[src/rtl/mouse_action_ctrl.sv]
// mouse_action_ctrl: turns mouse clicks and cheat gestures into board
// commands and merges them with remote commands onto one valid/ready slot.
//
// Ports:
//   clk_i, rst_ni          clock, asynchronous active-low reset
//   flush_i                clears selection and local pending command
//   my_turn_i              local player may act
//   l_click_i              single-cycle left-click pulse
//   cheat_activate_i       single-cycle cheat-gesture pulse
//   mouse_inblock_i        cursor is over a board block
//   mouse_block_x_i/_y_i   block column (0-17) / row (0-7)
//   remote_req_i/_cmd_i    remote command, held until remote_ack_o
//   remote_ack_o           one-cycle pulse: remote command accepted
//   cmd_valid_o/cmd_o      output command {kind,src_x,src_y,dst_x,dst_y}
//   cmd_remote_o           current cmd_o came from remote
//   cmd_ready_i            consumer accepts cmd_o
//   sel_active_o/_x_o/_y_o held source selection
module mouse_action_ctrl #(
   parameter int unsigned TIMEOUT_CYC = 100_000_000
) (
   input  logic        clk_i,
   input  logic        rst_ni,
   input  logic        flush_i,
   input  logic        my_turn_i,
   input  logic        l_click_i,
   input  logic        cheat_activate_i,
   input  logic        mouse_inblock_i,
   input  logic [4:0]  mouse_block_x_i,
   input  logic [2:0]  mouse_block_y_i,
   input  logic        remote_req_i,
   input  logic [17:0] remote_cmd_i,
   output logic        remote_ack_o,
   output logic        cmd_valid_o,
   output logic [17:0] cmd_o,
   output logic        cmd_remote_o,
   input  logic        cmd_ready_i,
   output logic        sel_active_o,
   output logic [4:0]  sel_x_o,
   output logic [2:0]  sel_y_o
);

   localparam int unsigned CNT_W = 27;
   localparam logic [CNT_W-1:0] CNT_LAST = CNT_W'(TIMEOUT_CYC - 1);
   localparam logic [1:0] KIND_MOVE  = 2'b01;
   localparam logic [1:0] KIND_CHEAT = 2'b10;

   typedef enum logic [1:0] {
      ST_IDLE,
      ST_HELD,
      ST_WAIT
   } state_e;

   state_e      state_q, state_d;
   logic [17:0] pend_q, pend_d;
   logic        pend_full_q, pend_full_d;
   logic [4:0]  sel_x_q, sel_x_d;
   logic [2:0]  sel_y_q, sel_y_d;
   logic        sel_active_q, sel_active_d;
   logic [CNT_W-1:0] cnt_q, cnt_d;

   logic [17:0] cmd_q, cmd_d;
   logic        cmd_valid_q, cmd_valid_d;
   logic        cmd_remote_q, cmd_remote_d;
   logic        remote_ack_q, remote_ack_d;
   logic        last_rem_q, last_rem_d;

   logic click_ok;
   logic same_blk;
   logic timed_out;
   logic slot_free;
   logic rem_cand;
   logic loc_cand;
   logic gnt_rem;
   logic gnt_loc;

   // Every 3-bit row value is a legal row, so only the column is range-checked.
   assign click_ok  = l_click_i && my_turn_i && mouse_inblock_i &&
                      (mouse_block_x_i <= 5'd17);
   assign same_blk  = (mouse_block_x_i == sel_x_q) &&
                      (mouse_block_y_i == sel_y_q);
   assign timed_out = (cnt_q == CNT_LAST);

   // The remote side keeps its request up through the ack cycle, so the
   // request is ignored while our own ack is still visible.
   assign slot_free = !cmd_valid_q || cmd_ready_i;
   assign rem_cand  = remote_req_i && !remote_ack_q;
   assign loc_cand  = pend_full_q;
   assign gnt_rem   = slot_free && rem_cand && (!loc_cand || !last_rem_q);
   assign gnt_loc   = slot_free && loc_cand && (!rem_cand || last_rem_q);

   always_comb begin
      state_d     = state_q;
      pend_d      = pend_q;
      pend_full_d = pend_full_q;
      sel_x_d     = sel_x_q;
      sel_y_d     = sel_y_q;
      cnt_d       = cnt_q;
      unique case (state_q)
         ST_IDLE: begin
            if (cheat_activate_i) begin
               state_d     = ST_WAIT;
               pend_d      = {KIND_CHEAT, 16'b0};
               pend_full_d = 1'b1;
            end else if (click_ok) begin
               state_d = ST_HELD;
               sel_x_d = mouse_block_x_i;
               sel_y_d = mouse_block_y_i;
               cnt_d   = '0;
            end
         end
         ST_HELD: begin
            if (cheat_activate_i) begin
               state_d     = ST_WAIT;
               pend_d      = {KIND_CHEAT, 16'b0};
               pend_full_d = 1'b1;
            end else if (!my_turn_i) begin
               state_d = ST_IDLE;
            end else if (l_click_i) begin
               if (click_ok && !same_blk) begin
                  state_d     = ST_WAIT;
                  pend_d      = {KIND_MOVE, sel_x_q, sel_y_q,
                                 mouse_block_x_i, mouse_block_y_i};
                  pend_full_d = 1'b1;
               end else begin
                  state_d = ST_IDLE;
               end
            end else if (timed_out) begin
               state_d = ST_IDLE;
            end else begin
               cnt_d = cnt_q + CNT_W'(1);
            end
         end
         ST_WAIT: begin
            if (gnt_loc) begin
               state_d     = ST_IDLE;
               pend_full_d = 1'b0;
            end
         end
         default: begin
            state_d     = ST_IDLE;
            pend_full_d = 1'b0;
         end
      endcase
      if (flush_i) begin
         state_d     = ST_IDLE;
         pend_d      = '0;
         pend_full_d = 1'b0;
         cnt_d       = '0;
      end
   end

   assign sel_active_d = (state_d == ST_HELD);

   always_comb begin
      cmd_d        = cmd_q;
      cmd_valid_d  = cmd_valid_q && !cmd_ready_i;
      cmd_remote_d = cmd_remote_q;
      last_rem_d   = last_rem_q;
      remote_ack_d = gnt_rem;
      unique case (1'b1)
         gnt_rem: begin
            cmd_d        = remote_cmd_i;
            cmd_valid_d  = 1'b1;
            cmd_remote_d = 1'b1;
            last_rem_d   = 1'b1;
         end
         gnt_loc: begin
            cmd_d        = pend_q;
            cmd_valid_d  = 1'b1;
            cmd_remote_d = 1'b0;
            last_rem_d   = 1'b0;
         end
         default: ;
      endcase
   end

   always_ff @(posedge clk_i or negedge rst_ni) begin
      if (!rst_ni) begin
         state_q      <= ST_IDLE;
         pend_q       <= '0;
         pend_full_q  <= 1'b0;
         sel_x_q      <= '0;
         sel_y_q      <= '0;
         sel_active_q <= 1'b0;
         cnt_q        <= '0;
      end else begin
         state_q      <= state_d;
         pend_q       <= pend_d;
         pend_full_q  <= pend_full_d;
         sel_x_q      <= sel_x_d;
         sel_y_q      <= sel_y_d;
         sel_active_q <= sel_active_d;
         cnt_q        <= cnt_d;
      end
   end

   always_ff @(posedge clk_i or negedge rst_ni) begin
      if (!rst_ni) begin
         cmd_q        <= '0;
         cmd_valid_q  <= 1'b0;
         cmd_remote_q <= 1'b0;
         remote_ack_q <= 1'b0;
         last_rem_q   <= 1'b0;
      end else begin
         cmd_q        <= cmd_d;
         cmd_valid_q  <= cmd_valid_d;
         cmd_remote_q <= cmd_remote_d;
         remote_ack_q <= remote_ack_d;
         last_rem_q   <= last_rem_d;
      end
   end

   assign remote_ack_o = remote_ack_q;
   assign cmd_valid_o  = cmd_valid_q;
   assign cmd_o        = cmd_q;
   assign cmd_remote_o = cmd_remote_q;
   assign sel_active_o = sel_active_q;
   assign sel_x_o      = sel_x_q;
   assign sel_y_o      = sel_y_q;

endmodule

[config.mk]
export PLATFORM = ihp-sg13g2
export DESIGN_NAME = mouse_action_ctrl
export DESIGN_NICKNAME = d
export VERILOG_FILES = /design/src/rtl/mouse_action_ctrl.sv
export SDC_FILE = /design/constraint.sdc
export NUM_CORES = 1
export LEC_CHECK = 0
export BUFFER_PORTS_ARGS = -buffer_cell sg13g2_buf_1
export CORE_ASPECT_RATIO = 1.1
export CORE_MARGIN = 20
export CORE_UTILIZATION = 60
export DETAILED_ROUTE_END_ITERATION = 10
export GPL_ROUTABILITY_DRIVEN = 0
export MAX_ROUTING_LAYER = Metal4
export PLACE_DENSITY = 0.85
export SYNTH_ARGS = -nofsm -noshare
export SYNTH_HDL_FRONTEND = slang
export SYNTH_SLANG_ARGS = --single-unit
[constraint.sdc]
create_clock -name clk_i -period 2 [get_ports clk_i]
set_input_delay 0.3 -clock clk_i [delete_from_list [all_inputs] [get_ports clk_i]]
set_output_delay 0.3 -clock clk_i [all_outputs]
set_load 0.03 [all_outputs]
==> results of run 1 <==
==> layout make-up <==
class	instances	area [sq um]	share of cell area (%)
multi-input combinational	287	2780	35.9
clock inverter	3	16.3	0.211
clock buffer	17	392	5.07
inverter	13	70.8	0.915
sequential	77	3770	48.8
timing repair buffer	97	706	9.12
==> worst min-delay path, cell delays in order <==
cell     delay [ns]
buf_1          0.05
nand2_1        0.03
nand2_1        0.03
==> cells in the mapped netlist <==
cell type / instances / share of area (%)
nand3_1: 6 / 0.80
and4_1: 2 / 0.43
and2_1: 7 / 0.94
nand2b_1: 5 / 0.67
buf_2: 4 / 0.54
dfrbpq_1: 77 / 56
mux2_1: 9 / 2.4
nor2b_1: 3 / 0.40
nor4_1: 12 / 1.9
nand2_1: 93 / 10
nor2_1: 29 / 3.1
xor2_1: 15 / 3.2
nand3b_1: 3 / 0.56
inv_1: 13 / 1.0
nor3_1: 14 / 1.9
o21ai_1: 25 / 3.4
nor4_2: 1 / 0.32
or4_1: 5 / 1.1
a221oi_1: 1 / 0.21
or3_1: 2 / 0.38
a22oi_1: 18 / 2.9
or2_1: 3 / 0.40
and3_1: 1 / 0.19
buf_1: 15 / 1.6
xnor2_1: 16 / 3.4
a21oi_1: 9 / 1.2
nand4_1: 8 / 1.3
==> layer usage <==
metal,vias to the layer above,GRT usage [%]
Metal4,0,0.234
Metal5,-,-
Metal2,1434,22.5
Metal3,113,12.0
Metal1,1599,-
==> cell usage in the layout, fill, tap and decap left out <==
cell type / netlist / routed
nand4_1: 8 / 8
buf_1: 15 / 96
dfrbpq_1: 77 / 77
nor4_2: 1 / 1
mux2_1: 9 / 9
xor2_1: 15 / 15
a22oi_1: 18 / 18
inv_1: 13 / 16
nand2b_1: 5 / 5
o21ai_1: 25 / 25
nor2_1: 29 / 29
a221oi_1: 1 / 1
buf_8: 0 / 16
nand2_1: 93 / 93
buf_2: 4 / 1
nor3_1: 14 / 14
or4_1: 5 / 5
and2_1: 7 / 7
a21oi_1: 9 / 9
nor4_1: 12 / 12
nand3_1: 6 / 6
and3_1: 1 / 1
nor2b_1: 3 / 3
or2_1: 3 / 3
nand3b_1: 3 / 3
or3_1: 2 / 2
buf_4: 0 / 1
xnor2_1: 16 / 16
and4_1: 2 / 2
==> state kept, by name, summed over array words and instances, names as in the netlist <==
signal / flops
loc_cand: 1
last_rem_q: 1
cnt_q: 27
sel_y_o: 3
state_q: 2
sel_x_o: 5
pend_q: 18
cmd_o: 18
cmd_valid_o: 1
remote_ack_o: 1
==> through the flow <==
step	utilization [%]	hold WS, ns	std cells	setup WS, ns	total power [W]
6_report	72.5	0.115	494	0.512	0.00385
5_1_grt	72.5	0.0884	494	0.348	0.00398
4_1_cts	72.5	0.104	494	0.498	0.00387
3_5_place_dp	68.7	0.279	474	0.408	0.00287
3_3_place_gp	68.7	0.273	474	0.497	0.00285
2_1_floorplan	-	0.263	396	0.702	0.00268
==> worst paths after layout <==
kind	startpoint	end	slack, ns	cells past startpoint
worst max-delay path	cnt_q[8]	cnt_q[14]	0.51	7
max in group asynchronous	rst_ni	pend_q[9]	1.20	3
min in group asynchronous	rst_ni	cnt_q[9]	0.25	1
worst max register to register	cnt_q[8]	cnt_q[14]	0.51	7
worst min register to register	pend_q[5]	pend_q[5]	0.29	2
worst min-delay path	remote_cmd_i[7]	cmd_o[7]	0.12	3
==> power by group <==
part	switching [W]	internal, W
Clock	0.000391	0.000607
Sequential	0.0000786	0.00230
Combinational	0.000330	0.000149
==> cells by family after synthesis <==
kind of cell | share of synthesized area, %
and+or+nand+nor | 24.3
DFF | 55.7
AOI/OAI and AO/OA | 7.66
buffers and inverters | 3.19
xor gates and xnor gates | 6.65
muxes | 2.41
==> metrics.yaml, run 1 <==
cts:
  holdBufCountCts: 0
  cts_resized: 0
  cts_setup_buffers: 0
  cts.sink_count: 77
  cts_made_buffers: 17
  cts-root-buf: "buf_4"
  h-tree-depth: 4
  clkTransAtPathRegs_ns: 0.03
  cts_tree: "built"
  clockBufferDepth: 2
  clk_latency_ns: 0.34
setup_path:
  start_kind: "flip-flop"
  crit_path_cell_trace: "or4_1 -> nor4_1 -> and3_1 -> buf_1 -> nand3b_1 -> xor2_1 -> nor2_1"
  crit_path_top_delay_cell: "and3_1"
  path_class: "reg2reg"
  worstPathArrival_ns: 1.70
  cpPeakStageDelay_ns: 0.28
  critPathBufInv: 1
  cp-end-kind: "flip-flop"
  cp_max_fo: 8
  cpLargestDelayFamily: "simple AND/OR/NAND/NOR gates"
  crit_required_ns: 2.22
timing:
  finalCritPeriodShare_pct: 74.4
  finalSetupTns_ns: 0
  max_freq_mhz: 672
  finalCriticalPeriod_ns: 1.49
  relSlewSlack_pct: 84.5
  finClkSkew_ns: 0.00461
  slew_viol_final: 0
  setup_viol: 0
  drv_fanout: 1
  tightestPinTransition_ns: 0.387
  rsz0062_at_grt: "false"
  finalHoldViolations: 0
detailed_routing:
  wl_metal4_microns: 719
  wl_metal2_mm: 6.80
  top_layer_used: "Metal4"
  viasPerCell: 6.37
  via_count: 3146
  post_drt_wl_per_cell_microns: 25.9
  finalWirelength_mm: 12.8
  dr.first_iter.drc_count: 312
  wl_metal3_mm: 5.26
  drcViolationCount: 0
  drt.antenna.violating_nets: 0
  drtPass1Iterations: 4
status:
  status: "finished with violations"
  violations: "max-fanout violations"
floorplan:
  start_util_pct: 63.4
  die-area_sq_um: 21400
  die_h_microns: 151
  fp.coreArea_sq_um: 10700
  num_rows: 28
  tap_cells: 0
  num_io_pins: 65
  die_w_microns: 141
synthesis:
  syn_inst: 396
  yosys_warnings: 1
  synth_fp_nets: 431
  synth-seq-cells: 77
  avgSynthCellArea_sq_um: 17.1
  netlist_area_sq_um: 6770
  yosysSeqAreaShare_pct: 55.7
  yosysUniqueCellTypes: 27
placement:
  placed_area_sq_um: 7330
  port_buffers: 64
  dp_hpwl_mm: 9.89
layout:
  fill_cells: 481
  n_antenna_cell: 0
  drive_above_1_share_pct: 3.85
  syn_to_final_growth_pct: 14.3
  stdcell_area_sq_um: 7740
  layout.nets: 528
power_and_ir_drop:
  power.density_nw_per_um2: 498
  ir_worst_vdd_uv: 4450
  p_leak_nw: 223
flow_run:
  maxCapViolCount: 0
global_route:
  antenna_found_initial: 0
  grt_start_max_net_pins: 17
  first_global_vias: 3139
  grt_pass1_wl_mm: 20.3
  grt_usage_pct: 11.6
  grt_remaining_overflow: 0
hold_path:
  hold_class: "in2reg"
No activity file was read; power rests on OpenSTA's default activity.
==> run 2: changes to the inputs <==
--- a/config.mk
+++ b/config.mk
@@ -5,14 +5,15 @@
 export SDC_FILE = /design/constraint.sdc
 export NUM_CORES = 1
 export LEC_CHECK = 0
+export ABC_AREA = 1
 export BUFFER_PORTS_ARGS = -buffer_cell sg13g2_buf_1
 export CORE_ASPECT_RATIO = 1.1
 export CORE_MARGIN = 20
-export CORE_UTILIZATION = 60
+export CORE_UTILIZATION = 51
 export DETAILED_ROUTE_END_ITERATION = 10
 export GPL_ROUTABILITY_DRIVEN = 0
 export MAX_ROUTING_LAYER = Metal4
-export PLACE_DENSITY = 0.85
+export PLACE_DENSITY = 0.77
 export SYNTH_ARGS = -nofsm -noshare
 export SYNTH_HDL_FRONTEND = slang
 export SYNTH_SLANG_ARGS = --single-unit
==> constraint.sdc (replaced) <==
create_clock -name clk_i -period 1.2 [get_ports clk_i]
set_input_delay 0.18 -clock clk_i [delete_from_list [all_inputs] [get_ports clk_i]]
set_output_delay 0.18 -clock clk_i [all_outputs]
set_load 0.03 [all_outputs]
==> metrics.yaml, run 2 <==
synthesis:
  yosysMostFrequentCell: "nand2_1"
  syn_inst: 430  # +8.6%
  synth_top_area_cell: "dfrbpq_1"
  netlist_area_sq_um: 6620  # -2.2%
  synth_top_area_share_pct: 57.0  # +1.3 points
  synth-seq-cells: 77  # unchanged
  yosys_warnings: 1  # unchanged
  synth.area.top_cells: "dfrbpq_1 57%, nand2_1 13%, nor2_1 4.8%"
  synth_common_cells: "114 x nand2_1, 77 x dfrbpq_1, 45 x inv_1"
  yosysUniqueCellTypes: 25  # -7.4%
  yosysSeqAreaShare_pct: 57.0  # +1.3 points
  synth_fp_nets: 465  # +7.9%
  synth_top_flop_cell: "dfrbpq_1"
  avgSynthCellArea_sq_um: 15.4  # -10%
status:
  status: "finished with violations"
  violations: "max-fanout violations, negative setup slack"
placement:
  port_buffers: 64  # unchanged
  pre_cts_slack_ns: -0.318  # -0.727 ns
  placed_area_sq_um: 8100  # +11%
  dp_hpwl_mm: 10.8  # +9.0%
cts:
  cts_tree: "built"
  clk_latency_ns: 0.34  # about the same
  h-tree-depth: 4  # unchanged
  cts.sink_count: 77  # unchanged
  cts-root-buf: "buf_4"
  clockBufferDepth: 2  # unchanged
  cts_made_buffers: 17  # unchanged
  holdBufCountCts: 0  # unchanged
  clkTransAtPathRegs_ns: 0.04  # about the same
setup_path:
  crit_path_top_delay_cell: "dfrbpq_1"
  reg2reg_depth: 12  # +5
  worstPathArrival_ns: 1.88  # +0.18 ns
  cp_max_fo: 5  # -3
  cp-end-kind: "flip-flop"
  cp-endpoint: "cnt_q[21]"
  path_class: "reg2reg"
  worstReg2RegEnd: "cnt_q[21]"
  start_kind: "flip-flop"
  r2r_slack_ns: -0.46  # -0.97 ns
  crit_path_cell_trace: "nand3_1 -> nor3_2 -> inv_2 -> nor3_2 -> nand4_1 -> buf_2 -> nor3_2 -> nand3_1 -> buf_4 -> nor2_2 -> nor2_2 -> nor2_2"
  crit_required_ns: 1.42  # -0.80 ns
  cpPeakStageDelay_ns: 0.19  # -0.09 ns
  cp-startpoint: "cnt_q[4]"
  r2r-start: "cnt_q[4]"
global_route:
  grt_start_max_net_pins: 17  # unchanged
  grt_remaining_overflow: 0  # unchanged
  first_global_vias: 3812  # +21%
  grt_pass1_wl_mm: 24.4  # +20%
  grt_usage_pct: 12.6  # +0.97 points
  antenna_found_initial: 0  # unchanged
power_and_ir_drop:
  ir_worst_vdd_uv: 11000  # +150%
  power.density_nw_per_um2: 793  # +59%
  p_leak_nw: 241  # +8.0%
  power_w: 0.00770  # +100%
detailed_routing:
  via_count: 4362  # +39%
  post_drt_wl_per_cell_microns: 26.9  # +4.2%
  viasPerCell: 6.12  # -3.9%
  drtPass1Iterations: 5  # +1
  top_layer_used: "Metal4"
  finalWirelength_mm: 19.2  # +50%
  wl_metal4_mm: 2.07  # +190%
  drcViolationCount: 0  # unchanged
  wl_metal2_mm: 9.48  # +39%
  wl_metal3_mm: 7.67  # +46%
  drt.antenna.violating_nets: 0  # unchanged
  dr.first_iter.drc_count: 393  # +26%
hold_path:
  hold_class: "in2reg"
  whs_path_depth: 3  # unchanged
floorplan:
  fp.coreArea_sq_um: 12200  # +15%
  num_io_pins: 65  # unchanged
  num_rows: 30  # +7.1%
  die_w_microns: 149  # +5.2%
  die_h_microns: 159  # +5.3%
  tap_cells: 0  # unchanged
  die-area_sq_um: 23700  # +11%
  start_util_pct: 54.0  # -9.4 points
timing:
  setup_slack_ns: -0.463  # -0.975 ns
  tightestPinTransition_ns: 0.234  # -0.153 ns
  drv_fanout: 1  # unchanged
  finalCritPeriodShare_pct: 139  # +64 points
  setup_viol: 47  # +47
  relSlewSlack_pct: 90.7  # +6.1 points
  finalCriticalPeriod_ns: 1.66  # +0.175 ns
  finalHoldViolations: 0  # unchanged
  max_freq_mhz: 601  # -11%
  slew_viol_final: 0  # unchanged
  finClkSkew_ns: 0.00799  # +0.00337 ns
  rsz0062_at_grt: "true"
  finalSetupTns_ns: -11.19  # -11.19 ns
layout:
  syn_to_final_growth_pct: 46.7
  layout.nets: 735  # +39%
  largest_reg_flops: 27  # unchanged
  stdcell_area_sq_um: 9710  # +25%
  drive_above_1_share_pct: 21.7  # +18 points
  regMostFlops: "cnt_q"
  n_antenna_cell: 0  # unchanged
  final_cell_mix: "235 x buf_1, 100 x nand2_1, 69 x dfrbpq_1"
  final_common_cell: "buf_1"
flow_run:
  maxCapViolCount: 0  # unchanged
==> run 2: cell type report <==
type / count / area [sq um]
clock inverter: 3 / 16.3
inverter: 47 / 288
clock buffer: 29 / 479
sequential: 77 / 3790
multi-input combinational: 293 / 2810
fill: 460 / 2540
timing repair buffer: 264 / 2330
==> run 2: worst min-delay path by stage <==
stage               startpoint         end  slack, ns
2_1_floorplan          flush_i  state_q[0]       0.26
3_3_place_gp         pend_q[0]   pend_q[0]       0.28
3_5_place_dp        pend_q[15]  pend_q[15]       0.28
4_1_cts        remote_cmd_i[9]    cmd_o[9]       0.02
5_1_grt        remote_cmd_i[9]    cmd_o[9]      0.007
6_report       remote_cmd_i[9]    cmd_o[9]       0.03
==> run 2: power breakdown <==
part           internal (W)  switching [W]
Sequential          0.00404       0.000151
Clock               0.00113       0.000761
Combinational      0.000599        0.00102
Total               0.00576        0.00194
==> run 2: logic make-up after synthesis <==
group	Yosys count	synth area share, %
buffers and inverters	60	5.43
multiplexers	1	0.274
flip-flops	77	57.0
AO/OA/AOI/OAI	51	7.21
XOR/XNOR	6	1.32
AND/OR/NAND/NOR	235	28.8
==> run 2: worst max-delay path: cells and delay by family (launching register included) <==
kind                   cells  cell delay (ns)
and+or+nand+nor            9             1.03
buffers and inverters      3             0.31
DFF                        1             0.19
==> run 2: layer usage <==
metal	track usage [%]	up-vias
Metal1	-	1999
Metal2	23.6	2046
Metal3	13.4	317
Metal4	0.479	0
Metal5	-	-
==> run 2: what timing repair did <==
action	4_1_cts	5_1_grt
setup buffers	36	56
endpoints found under the setup margin	44	58
gates cloned	0	0
gates resized for setup	54	64
pin swaps	24	35
==> run 2: through the flow <==
step	std cells	hold WS, ns	util (%)
global placement	614	0.281	66.2
detailed placement	614	0.284	66.2
global route	713	0.00737	79.3
CTS	678	0.0218	74.8
finish	713	0.0294	79.3
floorplan	430	0.262	-
==> run 3: changes to the inputs <==
--- a/config.mk
+++ b/config.mk
@@ -14,6 +14,7 @@
 export GPL_ROUTABILITY_DRIVEN = 0
 export MAX_ROUTING_LAYER = Metal4
 export PLACE_DENSITY = 0.77
+export SETUP_SLACK_MARGIN = 0.02
 export SYNTH_ARGS = -nofsm -noshare
 export SYNTH_HDL_FRONTEND = slang
 export SYNTH_SLANG_ARGS = --single-unit
==> metrics.yaml, run 3 (synthesis gave the netlist of run 2 again) <==
layout:
  largest_reg_flops: 27  # unchanged
  syn_to_final_growth_pct: 43.0
  regMostFlops: "cnt_q"
  n_antenna_cell: 0  # unchanged
  final_common_cell: "buf_1"
  layout.nets: 708  # -3.7%
  final_cell_mix: "212 x buf_1, 96 x nand2_1, 67 x dfrbpq_1"
  drive_above_1_share_pct: 22.9  # +1.1 points
  stdcell_count: 686  # -3.8%
cts:
  cts-root-buf: "buf_4"
  holdBufCountCts: 0  # unchanged
  cts_made_buffers: 17  # unchanged
  clockBufferDepth: 2  # unchanged
  clkTransAtPathRegs_ns: 0.04  # about the same
  h-tree-depth: 4  # unchanged
  clk_latency_ns: 0.34  # about the same
  cts.sink_count: 77  # unchanged
  cts_tree: "built"
floorplan:
  num_rows: 30  # unchanged
  fp.coreArea_sq_um: 12200  # unchanged
  num_io_pins: 65  # unchanged
  start_util_pct: 54.0  # unchanged
  tap_cells: 0  # unchanged
  die_w_microns: 149  # unchanged
  die-area_sq_um: 23700  # unchanged
  die_h_microns: 159  # unchanged
global_route:
  antenna_found_initial: 0  # unchanged
  grt_remaining_overflow: 0  # unchanged
  grt_start_max_net_pins: 17  # unchanged
  grt_pass1_wl_mm: 24.5  # +0.56%
  first_global_vias: 3792  # -0.52%
  grt_usage_pct: 12.6  # +0.047 points
detailed_routing:
  drcViolationCount: 0  # unchanged
  drtPass1Iterations: 5  # unchanged
  dr.first_iter.drc_count: 277  # -30%
  post_drt_wl_per_cell_microns: 24.4  # -9.5%
  via_count: 4035  # -7.5%
  finalWirelength_mm: 16.7  # -13%
  drt.antenna.violating_nets: 0  # unchanged
  viasPerCell: 5.88  # -3.9%
timing:
  finalSetupTns_ns: -7.76  # +3.43 ns
  finalHoldViolations: 0  # unchanged
  setup_viol: 44  # -6.4%
  drv_fanout: 1  # unchanged
  max_freq_mhz: 626  # +4.0%
  slew_viol_final: 0  # unchanged
  finClkSkew_ns: 0.00526  # -0.00273 ns
  finalCritPeriodShare_pct: 133  # -5.4 points
  finalCriticalPeriod_ns: 1.60  # -0.0643 ns
  relSlewSlack_pct: 90.5  # -0.18 points
  tightestPinTransition_ns: 0.239  # +0.00444 ns
  rsz0062_at_grt: "true"
  setup_slack_ns: -0.398  # +0.0643 ns
setup_path:
  worstPathArrival_ns: 1.81  # -0.07 ns
  cp-end-kind: "flip-flop"
  crit_required_ns: 1.41  # about the same
  path_class: "reg2reg"
  cp-startpoint: "cnt_q[4]"
  start_kind: "flip-flop"
  r2r-start: "cnt_q[4]"
  cp_max_fo: 2  # -3
placement:
  port_buffers: 64  # unchanged
  dp_hpwl_mm: 11.4  # +5.4%
  dpl.cell_count: 623  # +1.5%
status:
  violations: "max-fanout violations, negative setup slack"
  status: "finished with violations"
hold_path:
  hp-start: "remote_cmd_i[5]"
  hold_class: "in2reg"
power_and_ir_drop:
  p_leak_nw: 250  # +3.7%
  ir_worst_vdd_uv: 19000  # +73%
  power.density_nw_per_um2: 802  # +1.1%
flow_run:
  maxCapViolCount: 0  # unchanged
## run 3: final timing paths
check	depth (start not counted)	slack, ns	to
worst max-delay path	12	-0.40	cnt_q[26]
min in group asynchronous	2	0.16	remote_ack_o
worst min-delay path	3	0.03	cmd_o[5]
worst max register to register	12	-0.40	cnt_q[26]
max in group asynchronous	3	0.72	pend_q[8]
worst min register to register	2	0.29	pend_q[15]
## run 3: critical path, stage by stage (launching register included)
cell and delay [ns]:
dfrbpq_1 0.19, nand3_1 0.14, nor3_2 0.15, inv_2 0.07, nor3_2 0.09, buf_1 0.10, nand4_1 0.18, nor2_2 0.12
nand2_2 0.08, nor2_2 0.07, nand2_2 0.06, o21ai_1 0.16, a21oi_2 0.06
## run 3: report_power, final
group	switching [W]	total [W]	internal, W
registers	0.000141	0.00418	0.00404
logic	0.000997	0.00157	0.000570
clock network	0.000721	0.00185	0.00112
total	0.00186	0.00759	0.00573
## run 3: layer usage
metal	GRT usage [%]	wire, microns
Metal2	24.9	9020
Metal3	12.6	6340
Metal5	-	0
Metal4	0.421	1380
## run 3: area by class of cell
class	count	area (sq um)
inverters	47	298
clock buffers	29	479
repair buffers	237	2050
flip-flops and latches	77	3790
multi-input cells	293	2830
clock inverters	3	16.3
fillers	476	2780
## run 3: stage by stage
step                hold WS [ns]  setup slack [ns]  power [W]  utilization [%]  instance area, sq um
floorplan                  0.262            -0.130    0.00503                -                  6750
global placement           0.279            -0.211    0.00555             66.7                  8170
detailed placement         0.284            -0.311    0.00560             66.7                  8170
CTS                       0.0199            -0.268    0.00754             75.2                  9210
global route              0.0101            -0.492    0.00786             77.3                  9470
finish                    0.0304            -0.398    0.00759             77.3                  9470
## run 3: what timing repair did
action,CTS,global route
endpoints found under the hold margin,0,0
pin swaps,39,32
gates resized for setup,69,55
setup buffers,31,18
endpoints found under the setup margin,45,52
